`src/rtl/mc_ctrl_fsm.sv`:
```
// -----------------------------------------------------------------------------
// mc_ctrl_fsm -- multicycle MIPS control sequencer
//
// Decodes the IR opcode and steps each instruction through
// FETCH -> DECODE -> (MEMADR/EXEC/BRANCH/JUMP/IMMEX) -> ... -> FETCH.
// It drives every datapath mux select and the register-file, memory, IR and PC
// enables. Outputs are Moore, decoded from the state register. The one
// exception is FETCH: ir_write and pc_write are qualified by mem_ready, so the
// IR and PC load only in the cycle the instruction word actually arrives.
//
// Optional feature (compile-time macro MC_CTRL_ILLEGAL_TRAP_EN):
//   defined   : an unknown opcode in DECODE enters TRAP. TRAP holds until reset,
//               keeps all enables low and sets the sticky illegal_op flag.
//   undefined : an unknown opcode is treated as a NOP (back to FETCH), and
//               illegal_op is tied low.
//
// Ports
//   clk            in   rising-edge clock
//   rst_n          in   asynchronous active-low reset
//   opcode[5:0]    in   IR[31:26]; only looked at in DECODE
//   mem_ready      in   memory completes the current read/write this cycle
//   pc_write       out  unconditional PC load
//   pc_write_cond  out  PC load when the ALU zero flag is set (BEQ)
//   iord           out  memory address mux: 0 = PC, 1 = ALUOut
//   mem_read       out  memory read request
//   mem_write      out  memory write request
//   ir_write       out  IR load
//   reg_dst        out  write-register mux: 0 = rt, 1 = rd
//   mem_to_reg     out  write-data mux: 0 = ALUOut, 1 = MDR
//   reg_write      out  register file write enable
//   alu_src_a      out  0 = PC, 1 = A
//   alu_src_b[1:0] out  00 = B, 01 = 4, 10 = sext imm, 11 = sext imm << 2
//   alu_op[1:0]    out  00 = add, 01 = sub, 10 = use funct field
//   pc_src[1:0]    out  00 = ALU result, 01 = ALUOut, 10 = jump target
//   state_o[3:0]   out  current state encoding (debug)
//   illegal_op     out  sticky illegal-opcode flag
// -----------------------------------------------------------------------------
module mc_ctrl_fsm #(
  parameter logic [5:0] OP_RTYPE = 6'h00,
  parameter logic [5:0] OP_LW    = 6'h23,
  parameter logic [5:0] OP_SW    = 6'h2B,
  parameter logic [5:0] OP_BEQ   = 6'h04,
  parameter logic [5:0] OP_J     = 6'h02,
  parameter logic [5:0] OP_ADDI  = 6'h08
) (
  input  logic       clk,
  input  logic       rst_n,
  input  logic [5:0] opcode,
  input  logic       mem_ready,
  output logic       pc_write,
  output logic       pc_write_cond,
  output logic       iord,
  output logic       mem_read,
  output logic       mem_write,
  output logic       ir_write,
  output logic       reg_dst,
  output logic       mem_to_reg,
  output logic       reg_write,
  output logic       alu_src_a,
  output logic [1:0] alu_src_b,
  output logic [1:0] alu_op,
  output logic [1:0] pc_src,
  output logic [3:0] state_o,
  output logic       illegal_op
);

  // Encodings are visible on state_o, so they are fixed explicitly.
  // Codes 14 and 15 are unused and recover to FETCH.
  typedef enum logic [3:0] {
    S_IDLE   = 4'd0,
    S_FETCH  = 4'd1,
    S_DECODE = 4'd2,
    S_MEMADR = 4'd3,
    S_MEMRD  = 4'd4,
    S_MEMWB  = 4'd5,
    S_MEMWR  = 4'd6,
    S_EXEC   = 4'd7,
    S_ALUWB  = 4'd8,
    S_BRANCH = 4'd9,
    S_JUMP   = 4'd10,
    S_IMMEX  = 4'd11,
    S_IMMWB  = 4'd12,
    S_TRAP   = 4'd13
  } state_e;

  state_e state_q, state_d;

  // Opcode is only sampled in DECODE; MEMADR needs to know load vs store one
  // cycle later, so that single decision is captured here.
  logic is_lw_q, is_lw_d;

  // ---------------------------------------------------------------------------
  // State register
  // ---------------------------------------------------------------------------
  // NOTE: sequential state uses non-blocking (<=) so every flop samples the
  // pre-edge value of its _d input regardless of statement order.
  always_ff @(posedge clk or negedge rst_n) begin
    if (!rst_n) begin
      state_q <= S_IDLE;
      is_lw_q <= 1'b0;
    end else begin
      state_q <= state_d;
      is_lw_q <= is_lw_d;
    end
  end

  // ---------------------------------------------------------------------------
  // Next-state logic
  // ---------------------------------------------------------------------------
  // NOTE: every variable assigned in an always_comb gets a default at the top;
  // a path that skips an assignment would otherwise infer a latch.
  always_comb begin
    state_d = state_q;
    is_lw_d = is_lw_q;

    case (state_q)
      S_IDLE:   state_d = S_FETCH;

      S_FETCH:  if (mem_ready) state_d = S_DECODE;

      S_DECODE: begin
        is_lw_d = (opcode == OP_LW);
        case (opcode)
          OP_LW,
          OP_SW:    state_d = S_MEMADR;
          OP_RTYPE: state_d = S_EXEC;
          OP_BEQ:   state_d = S_BRANCH;
          OP_J:     state_d = S_JUMP;
          OP_ADDI:  state_d = S_IMMEX;
`ifdef MC_CTRL_ILLEGAL_TRAP_EN
          default:  state_d = S_TRAP;
`else
          default:  state_d = S_FETCH;   // unknown opcode retires as a NOP
`endif
        endcase
      end

      S_MEMADR: state_d = is_lw_q ? S_MEMRD : S_MEMWR;

      S_MEMRD:  if (mem_ready) state_d = S_MEMWB;
      S_MEMWB:  state_d = S_FETCH;

      S_MEMWR:  if (mem_ready) state_d = S_FETCH;

      S_EXEC:   state_d = S_ALUWB;
      S_ALUWB:  state_d = S_FETCH;

      S_BRANCH: state_d = S_FETCH;
      S_JUMP:   state_d = S_FETCH;

      S_IMMEX:  state_d = S_IMMWB;
      S_IMMWB:  state_d = S_FETCH;

`ifdef MC_CTRL_ILLEGAL_TRAP_EN
      S_TRAP:   state_d = S_TRAP;        // only reset leaves TRAP
`else
      S_TRAP:   state_d = S_FETCH;       // unreachable without the trap feature
`endif

      default:  state_d = S_FETCH;       // codes 14/15
    endcase
  end

  // ---------------------------------------------------------------------------
  // Output decode
  // ---------------------------------------------------------------------------
  // Everything defaults to 0, so IDLE, TRAP and the unused codes drive no
  // enables. Since the state resets asynchronously, every enable drops in the
  // same cycle rst_n falls, even in the middle of an instruction.
  always_comb begin
    pc_write      = 1'b0;
    pc_write_cond = 1'b0;
    iord          = 1'b0;
    mem_read      = 1'b0;
    mem_write     = 1'b0;
    ir_write      = 1'b0;
    reg_dst       = 1'b0;
    mem_to_reg    = 1'b0;
    reg_write     = 1'b0;
    alu_src_a     = 1'b0;
    alu_src_b     = 2'b00;
    alu_op        = 2'b00;
    pc_src        = 2'b00;

    case (state_q)
      S_FETCH: begin
        // PC + 4 is computed every FETCH cycle. The IR and PC load only when
        // the instruction word arrives, so a wait cycle repeats the same
        // fetch harmlessly.
        mem_read  = 1'b1;
        alu_src_b = 2'b01;
        ir_write  = mem_ready;
        pc_write  = mem_ready;
      end

      S_DECODE: begin
        // Branch target PC + (imm << 2) is computed speculatively into ALUOut.
        alu_src_b = 2'b11;
      end

      S_MEMADR: begin
        alu_src_a = 1'b1;
        alu_src_b = 2'b10;
      end

      S_MEMRD: begin
        mem_read = 1'b1;
        iord     = 1'b1;
      end

      S_MEMWB: begin
        reg_write  = 1'b1;
        mem_to_reg = 1'b1;
      end

      S_MEMWR: begin
        // Held steady for the whole wait; the write completes on mem_ready.
        mem_write = 1'b1;
        iord      = 1'b1;
      end

      S_EXEC: begin
        alu_src_a = 1'b1;
        alu_op    = 2'b10;
      end

      S_ALUWB: begin
        reg_write = 1'b1;
        reg_dst   = 1'b1;
      end

      S_BRANCH: begin
        alu_src_a     = 1'b1;
        alu_op        = 2'b01;
        pc_write_cond = 1'b1;
        pc_src        = 2'b01;
      end

      S_JUMP: begin
        pc_write = 1'b1;
        pc_src   = 2'b10;
      end

      S_IMMEX: begin
        alu_src_a = 1'b1;
        alu_src_b = 2'b10;
      end

      S_IMMWB: begin
        reg_write = 1'b1;
      end

      default: ;  // IDLE, TRAP, unused codes: all outputs stay 0
    endcase
  end

  assign state_o = state_q;

  // ---------------------------------------------------------------------------
  // Sticky illegal-opcode flag
  // ---------------------------------------------------------------------------
`ifdef MC_CTRL_ILLEGAL_TRAP_EN
  logic illegal_q, illegal_d;

  // The flag is set on the DECODE -> TRAP transition, so it is already high
  // in the first TRAP cycle.
  always_comb begin
    illegal_d = illegal_q;
    if (state_q == S_DECODE && state_d == S_TRAP) illegal_d = 1'b1;
  end

  always_ff @(posedge clk or negedge rst_n) begin
    if (!rst_n) illegal_q <= 1'b0;
    else        illegal_q <= illegal_d;
  end

  assign illegal_op = illegal_q;
`else
  assign illegal_op = 1'b0;
`endif

endmodule

```
`config.mk`:
```
export PLATFORM = asap7
export DESIGN_NAME = mc_ctrl_fsm
export DESIGN_NICKNAME = d
export VERILOG_FILES = /design/src/rtl/mc_ctrl_fsm.sv
export SDC_FILE = /design/constraint.sdc
export NUM_CORES = 1
export LEC_CHECK = 0
export ABC_AREA = 1
export BUFFER_PORTS_ARGS = -buffer_cell BUFx2_ASAP7_75t_R
export CAP_MARGIN = 20
export CORE_MARGIN = 2
export CORE_UTILIZATION = 35
export CORNER = BC
export CTS_BUF_LIST = BUFx8_ASAP7_75t_R BUFx16f_ASAP7_75t_R
export DETAILED_ROUTE_END_ITERATION = 12
export HOLD_SLACK_MARGIN = 10.0
export SLEW_MARGIN = 10
export SYNTH_ARGS = -nofsm -noshare
export SYNTH_HDL_FRONTEND = slang
export SYNTH_SLANG_ARGS = --single-unit
export TNS_END_PERCENT = 30
```
`constraint.sdc`:
```
# times in ps, capacitances in fF
create_clock -name clk -period 265 [get_ports clk]
set_input_delay 53 -clock clk [delete_from_list [all_inputs] [get_ports clk]]
set_output_delay 53 -clock clk [all_outputs]
set_load 5 [all_outputs]
```
==> results of run 1 <==
## power by group through the flow
stage / clock [mW] / sequential (mW) / combinational (mW)
after global routing: 0.0668 / 0.0760 / 0.351
after detailed placement: 0 / 0.0752 / 0.340
after global placement: 0 / 0.0746 / 0.340
after floorplan: 0 / 0.0577 / 0.309
after CTS: 0.0655 / 0.0749 / 0.341
final: 0.0649 / 0.0746 / 0.335
## final cells by class
| cell class | count | area (um^2) |
|---|---|---|
| Sequential cell | 5 | 1.90 |
| Multi-Input combinational cell | 62 | 6.53 |
| Clock buffer | 3 | 0.525 |
| Inverter | 14 | 0.831 |
| Timing Repair Buffer | 29 | 2.13 |
| Fill cell | 157 | 13.8 |
| Tap cell | 38 | 1.11 |
| Tie cell | 6 | 0.262 |
| Clock inverter | 1 | 0.0437 |
## cells in the mapped netlist
cell and n:
AO221x1 1, INVx2 2, NAND2x1 9, NOR2x2 3, OR2x2 1, BUFx16f 1
INVx3 3, AND2x2 6, OA21x2 2, NAND3x1 4, NOR2x1 18, AOI21x1 3
BUFx6f 1, DFFASRHQNx1 5, AND4x1 1, AO21x1 2, NAND2x2 6, AND3x1 2
INVx1 8, OR3x2 1, BUFx2 3, INVx8 1, TIELOx1 1, OAI21x1 3
TIEHIx1 1
## kinds of logic (layout without fill, tap and decap cells)
family	count (synthesis)	in the layout	synth area share (%)
AO/OA/AOI/OAI	11	11	12.2
flip-flops	5	5	18.9
other	2	6	0.872
AND/OR/NAND/NOR	51	51	52.9
buffers and inverters	19	47	15.1
## worst max-delay path by stage
stage	slack, ps	cells past startpoint	from	end
4_1_cts	17	6	state_o[1]	pc_write
3_5_place_dp	50	6	state_o[1]	pc_write
5_1_grt	11	6	state_o[1]	pc_write
3_3_place_gp	53	6	state_o[1]	pc_write
2_1_floorplan	53	4	state_o[2]	pc_write
6_report	18	6	state_o[1]	pc_write
## per-layer routing
| metal | GRT usage, % | up-vias | wire length (um) |
|---|---|---|---|
| M6 | 0 | 0 | 0 |
| M1 | - | 322 | - |
| M5 | 1.64 | 0 | 10 |
| M4 | 1.34 | 10 | 20 |
| M3 | 5.40 | 41 | 87 |
| M7 | 0 | - | 0 |
| M2 | 6.24 | 365 | 86 |
## sequential cells by signal, summed over array words and instances (netlist names)
name     cells
is_lw_q      1
state_o      4
## critical path: cells and delay by family, from the launching register on
family	cells	cell delay (ps)
buffers and inverters	2	32
and+or+nand+nor	4	62
DFF	1	67
## through the flow
step / instance area (um^2) / worst slack (ps)
global route: 13.3 / 10.6
CTS: 13.3 / 16.7
global placement: 12.8 / 52.5
detailed placement: 12.8 / 50.2
finish: 13.3 / 17.9
floorplan: 10.2 / 53.4
## placed cells by master (no fill, tap or decap), types with 2 or more instances in the layout
cell type    instances
OA21x2               2
BUFx8                3
DFFASRHQNx1          5
BUFx2               28
AO21x1               2
AOI21x1              3
TIEHIx1              5
AND3x1               2
NOR2x2               3
OAI21x1              3
NAND2x2              6
NOR2x1              18
NAND3x1              4
INVx2                2
INVx3                3
AND2x2               6
NAND2x1              9
INVx1                9
==> implementation parameters, run 1 <==
Parameter                              Value

Routing
  Residual DRC ... 0
  Initial detailed-routing violation count ... 2
  Wire length reported by the detailed router ... 204 um
  Via Count ... 738
  Final antenna-violating net count ... 0
  Number of vias per cell ... 4.67
  First-pass detailed-route iteration total ... 2
  Detailed-route wire length per cell ... 1.29 um

Setup path
  Delay contributed by the slowest stage of the critical path ... 67 ps
  Type of element launching the critical path ... register
  R2r setup slk ... 83 ps
  WS Path Type ... reg -> out
  Arrival time at the worst endpoint ... 194 ps
  R2R cell count ... 7
  Critical Path Fanout Max ... 6
  Reg2Reg Capture Point ... state_o[0]
  Startpoint of the worst-slack reg-to-reg timing path ... state_o[1]
  Capturing element type of the critical path ... output pin
  Master of the slowest instance on the critical path ... DFFASRHQNx1
  Required time of the critical path ... 212 ps
  CP cell instances ... INVx8, NOR2x2, NAND2x2, NOR2x1, OR2x2, BUFx2

Cells and area
  Fin util ... 49.1%
  N_diodes ... 0
  Relative area change from synthesis to final layout ... 32.8%
  Count of nets after finishing ... 130
  Share of cells above drive strength 1 ... 47.5%
  Count of non-filler cells in the finished layout ... 158

Timing
  Fin Clk Skew ... 0.395 ps
  Setup violators final ... 0
  Final total negative setup slack ... 0 ps
  Slew Limit Headroom ... 78.4%
  Unrepaired setup endpoints after global routing ... false
  Tcrit/Tclk final ... 93.3%
  Hold Fails Final Rpt ... 0
  Worst-Margin Slew ... 69.2 ps
  Minimum hold slack ... 17.7 ps
  Final period demand of the worst path ... 247 ps
  Max-slew violations ... 0
  Max Freq ... 4050 MHz

Power and ir drop
  PD cells ... 35,600 nW/um^2
  Net load switching power ... 0.258 mW
  Internal power ... 0.216 mW
  Combinational group share of total power ... 70.6%
  Sequential group share of total power ... 15.7%
  Switching share of power ... 54.4%
  Static leakage power ... 7.58 nW
  Clock network fraction of total power ... 13.7%
  Worst IR Drop VDD ... 13,000 uV
  Final total power ... 0.474 mW

Min path
  Type of the tightest min-delay check ... in -> async

Logic synthesis
  Unique cell type count in the Yosys netlist ... 25
  Largest area contributor in the synthesized netlist ... DFFASRHQNx1
  Avg Synthesized Cell Area ... 0.114 um^2
  Synth area leaders ... DFFASRHQNx1 19%, NOR2x1 16%, NAND2x2 8.7%
  Area of the mapped netlist ... 10.0 um^2
  Mapped Cells ... 88
  Post-synthesis sequential area ratio ... 18.9%
  Number of synthesized register bits ... 5
  Area share of the largest cell type after synthesis ... 18.9%
  Yosys warnings ... 1

Clock tree
  Quantity of gates resized following cts ... 0
  Deepest level of the CTS H-tree ... 1
  Maximum buffer depth of the clock tree ... 2
  Post-CTS Repair Setup Buffers ... 0
  CTS sink cnt ... 5
  Root buf cell ... BUFx8
  # hold bufs at CTS ... 0
  CTS clock-pin slew for the worst setup and hold paths ... 7 ps
  CTS tree ... done
  Number of CTS-inserted buffers ... 3
  Clock insertion delay at the later pin of the skew report ... 31 ps

Place
  Final weighted congestion in routability-driven placement ... 0.508
  Half-perimeter wire length after placement ... 196 um
  Buffers added on ports ... 28
  # placed instances ... 154

Floorplanning
  Die H ... 9.35 um
  Area of the core ... 27.1 um^2
  Initial standard-cell utilization of the core ... 36.9%
  Total Die Area ... 87.5 um^2
  Top-Level Pins ... 30
  Std-Cell Rows ... 19
  Die outline width ... 9.35 um

Run status
  Outcome ... finished clean

Global route
  Global-route wire length before repair ... 342 um
  Maximum number of pins on one net before global-route repair ... 8
  Overflow left after global routing ... 0
  Via count of the first global-routing pass ... 772
  GRT Overall Usage ... 2.98%

Job
  Maximum Capacitance Violations ... 0
Power figures use the tool's default switching activity.
==> run 2, diff against run 1 <==
--- a/config.mk
+++ b/config.mk
@@ -8,6 +8,7 @@
 export ABC_AREA = 1
 export BUFFER_PORTS_ARGS = -buffer_cell BUFx2_ASAP7_75t_R
 export CAP_MARGIN = 20
+export CORE_ASPECT_RATIO = 1.4
 export CORE_MARGIN = 2
 export CORE_UTILIZATION = 35
 export CORNER = BC
==> implementation parameters, run 2 (synthesis gave the netlist of run 1 again) <==
Parameter                              Value

Run status
  Outcome ... finished clean

Global route
  Overflow left after global routing ... 0 (unchanged)
  Global-route wire length before repair ... 345 um (+0.88%)
  Maximum number of pins on one net before global-route repair ... 8 (unchanged)
  GRT Overall Usage ... 3.12% (+0.14 points)
  Via count of the first global-routing pass ... 779 (+0.91%)

Timing
  Max-slew violations ... 0 (unchanged)
  Final period demand of the worst path ... 249 ps (+2.05 ps)
  Hold Fails Final Rpt ... 0 (unchanged)
  Setup violators final ... 0 (unchanged)
  Tcrit/Tclk final ... 94.0% (+0.77 points)
  Slew Limit Headroom ... 77.7% (-0.66 points)
  Worst-Margin Slew ... 71.3 ps (+2.10 ps)
  Max Freq ... 4010 MHz (-0.82%)
  Unrepaired setup endpoints after global routing ... false
  Fin Clk Skew ... 0.453 ps (+0.0579 ps)
  Minimum hold slack ... 17.6 ps (-0.0559 ps)
  Final total negative setup slack ... 0 ps (unchanged)

Clock tree
  # hold bufs at CTS ... 0 (unchanged)
  Maximum buffer depth of the clock tree ... 2 (unchanged)
  Clock insertion delay at the later pin of the skew report ... 31 ps (about the same)
  Root buf cell ... BUFx8
  CTS clock-pin slew for the worst setup and hold paths ... 7 ps (about the same)
  Deepest level of the CTS H-tree ... 1 (unchanged)
  CTS tree ... done
  Number of CTS-inserted buffers ... 3 (unchanged)
  CTS sink cnt ... 5 (unchanged)
  Post-CTS Repair Setup Buffers ... 0 (unchanged)
  Quantity of gates resized following cts ... 0 (unchanged)

Cells and area
  Area of all placed cells without fillers ... 13.5 um^2 (+1.3%)
  Most frequent standard cell in the layout excluding fill and tap cells ... BUFx2
  Count of nets after finishing ... 130 (unchanged)
  Share of cells above drive strength 1 ... 47.5% (unchanged)
  Commonest cells after routing, fill and taps aside ... 28 x BUFx2, 18 x NOR2x1, 9 x INVx1, 9 x NAND2x1
  Number of flip-flops under the largest register name ... 4 (unchanged)
  Count of non-filler cells in the finished layout ... 164 (+3.8%)
  N_diodes ... 0 (unchanged)
  Relative area change from synthesis to final layout ... 34.6%
  Fillers ... 159 (+1.3%)

Job
  Maximum Capacitance Violations ... 0 (unchanged)

Place
  Half-perimeter wire length after placement ... 203 um (+3.8%)
  Buffers added on ports ... 28 (unchanged)
  Final weighted congestion in routability-driven placement ... 0.497 (-2.1%)
  Total placed instance area ... 12.9 um^2 (+1.4%)
  # placed instances ... 160 (+3.9%)

Floorplanning
  Top-Level Pins ... 30 (unchanged)
  Area of the core ... 26.3 um^2 (-3.1%)
  Total Die Area ... 88.1 um^2 (+0.70%)
  Initial standard-cell utilization of the core ... 38.1% (+1.2 points)
  Die outline width ... 8.52 um (-8.9%)
  Die H ... 10.3 um (+10%)
  Std-Cell Rows ... 22 (+3)

Setup path
  Critical Path Fanout Max ... 6 (unchanged)
  Arrival time at the worst endpoint ... 196 ps (+2 ps)
  Required time of the critical path ... 212 ps (about the same)
  R2R cell count ... 7 (unchanged)
  Type of element launching the critical path ... register
  Capturing element type of the critical path ... output pin
  WS Path Type ... reg -> out

Power and ir drop
  Static leakage power ... 7.58 nW (unchanged)
  Worst IR Drop VDD ... 11,300 uV (-13%)
  PD cells ... 35,200 nW/um^2 (-1.2%)

Routing
  Wire length reported by the detailed router ... 214 um (+4.9%)
  Via Count ... 746 (+1.1%)
  Residual DRC ... 0 (unchanged)
  Number of vias per cell ... 4.55 (-2.6%)
  First-pass detailed-route iteration total ... 3 (+1)
  Initial detailed-routing violation count ... 6 (+4)
  Final antenna-violating net count ... 0 (unchanged)
  Detailed-route wire length per cell ... 1.30 um (+1.1%)

Min path
  Type of the tightest min-delay check ... in -> async
## run 2: cell counts in the layout (fill, tap and decap cells not counted)
No cell type changed its count.
## run 2: cell type report
| class | count | area, um^2 | share of cell area (%) |
|---|---|---|---|
| multi-input cells | 62 | 6.53 | 48.4 |
| repair buffers | 29 | 2.13 | 15.8 |
| flip-flops and latches | 5 | 1.90 | 14.0 |
| well taps | 44 | 1.28 | 9.50 |
| inverters | 14 | 0.831 | 6.16 |
| clock buffers | 3 | 0.525 | 3.89 |
| tie cells | 6 | 0.262 | 1.94 |
| clock inverters | 1 | 0.0437 | 0.324 |
## run 2: worst paths after layout
path                            slack [ps]    endpoint        from
min in group clk                        50  state_o[1]   mem_ready
worst max register to register          80  state_o[2]  state_o[1]
worst max-delay path                    16    pc_write  state_o[1]
worst min-delay path                    18  state_o[3]       rst_n
max in group asynchronous              238  state_o[1]       rst_n
worst min register to register          53     is_lw_q     is_lw_q
## run 2: stage by stage
stage	total power, mW	setup WS, ps	util (%)
detailed placement	0.415	48.9	49.2
CTS	0.481	15.3	51.3
finish	0.475	15.8	51.3
global route	0.494	9.69	51.3
floorplan	0.367	53.4	-
global placement	0.414	49.6	49.2
## run 2: routing by layer
metal  up-vias  part of all wire (%)  routed length, um  global-route usage (%)
M7           -                     0                  0                       0
M6           0                     0                  0                       0
M5           0                   5.1                 11                    2.03
M4          15                    12                 26                    1.02
M3          37                    51                109                    6.58
M2         372                    30                 65                    5.38
M1         322                     -                  -                       -
## run 2: critical path: stages, from the launching register on
cell and delay (ps):
DFFASRHQNx1 68, INVx8 13, NOR2x2 13, NAND2x2 21, NOR2x1 12, OR2x2 18, BUFx2 19
## run 2: report_power, final
group / switching [mW] / internal [mW]
sequential: 0.0317 / 0.0424
combinational: 0.214 / 0.121
clock: 0.0135 / 0.0517
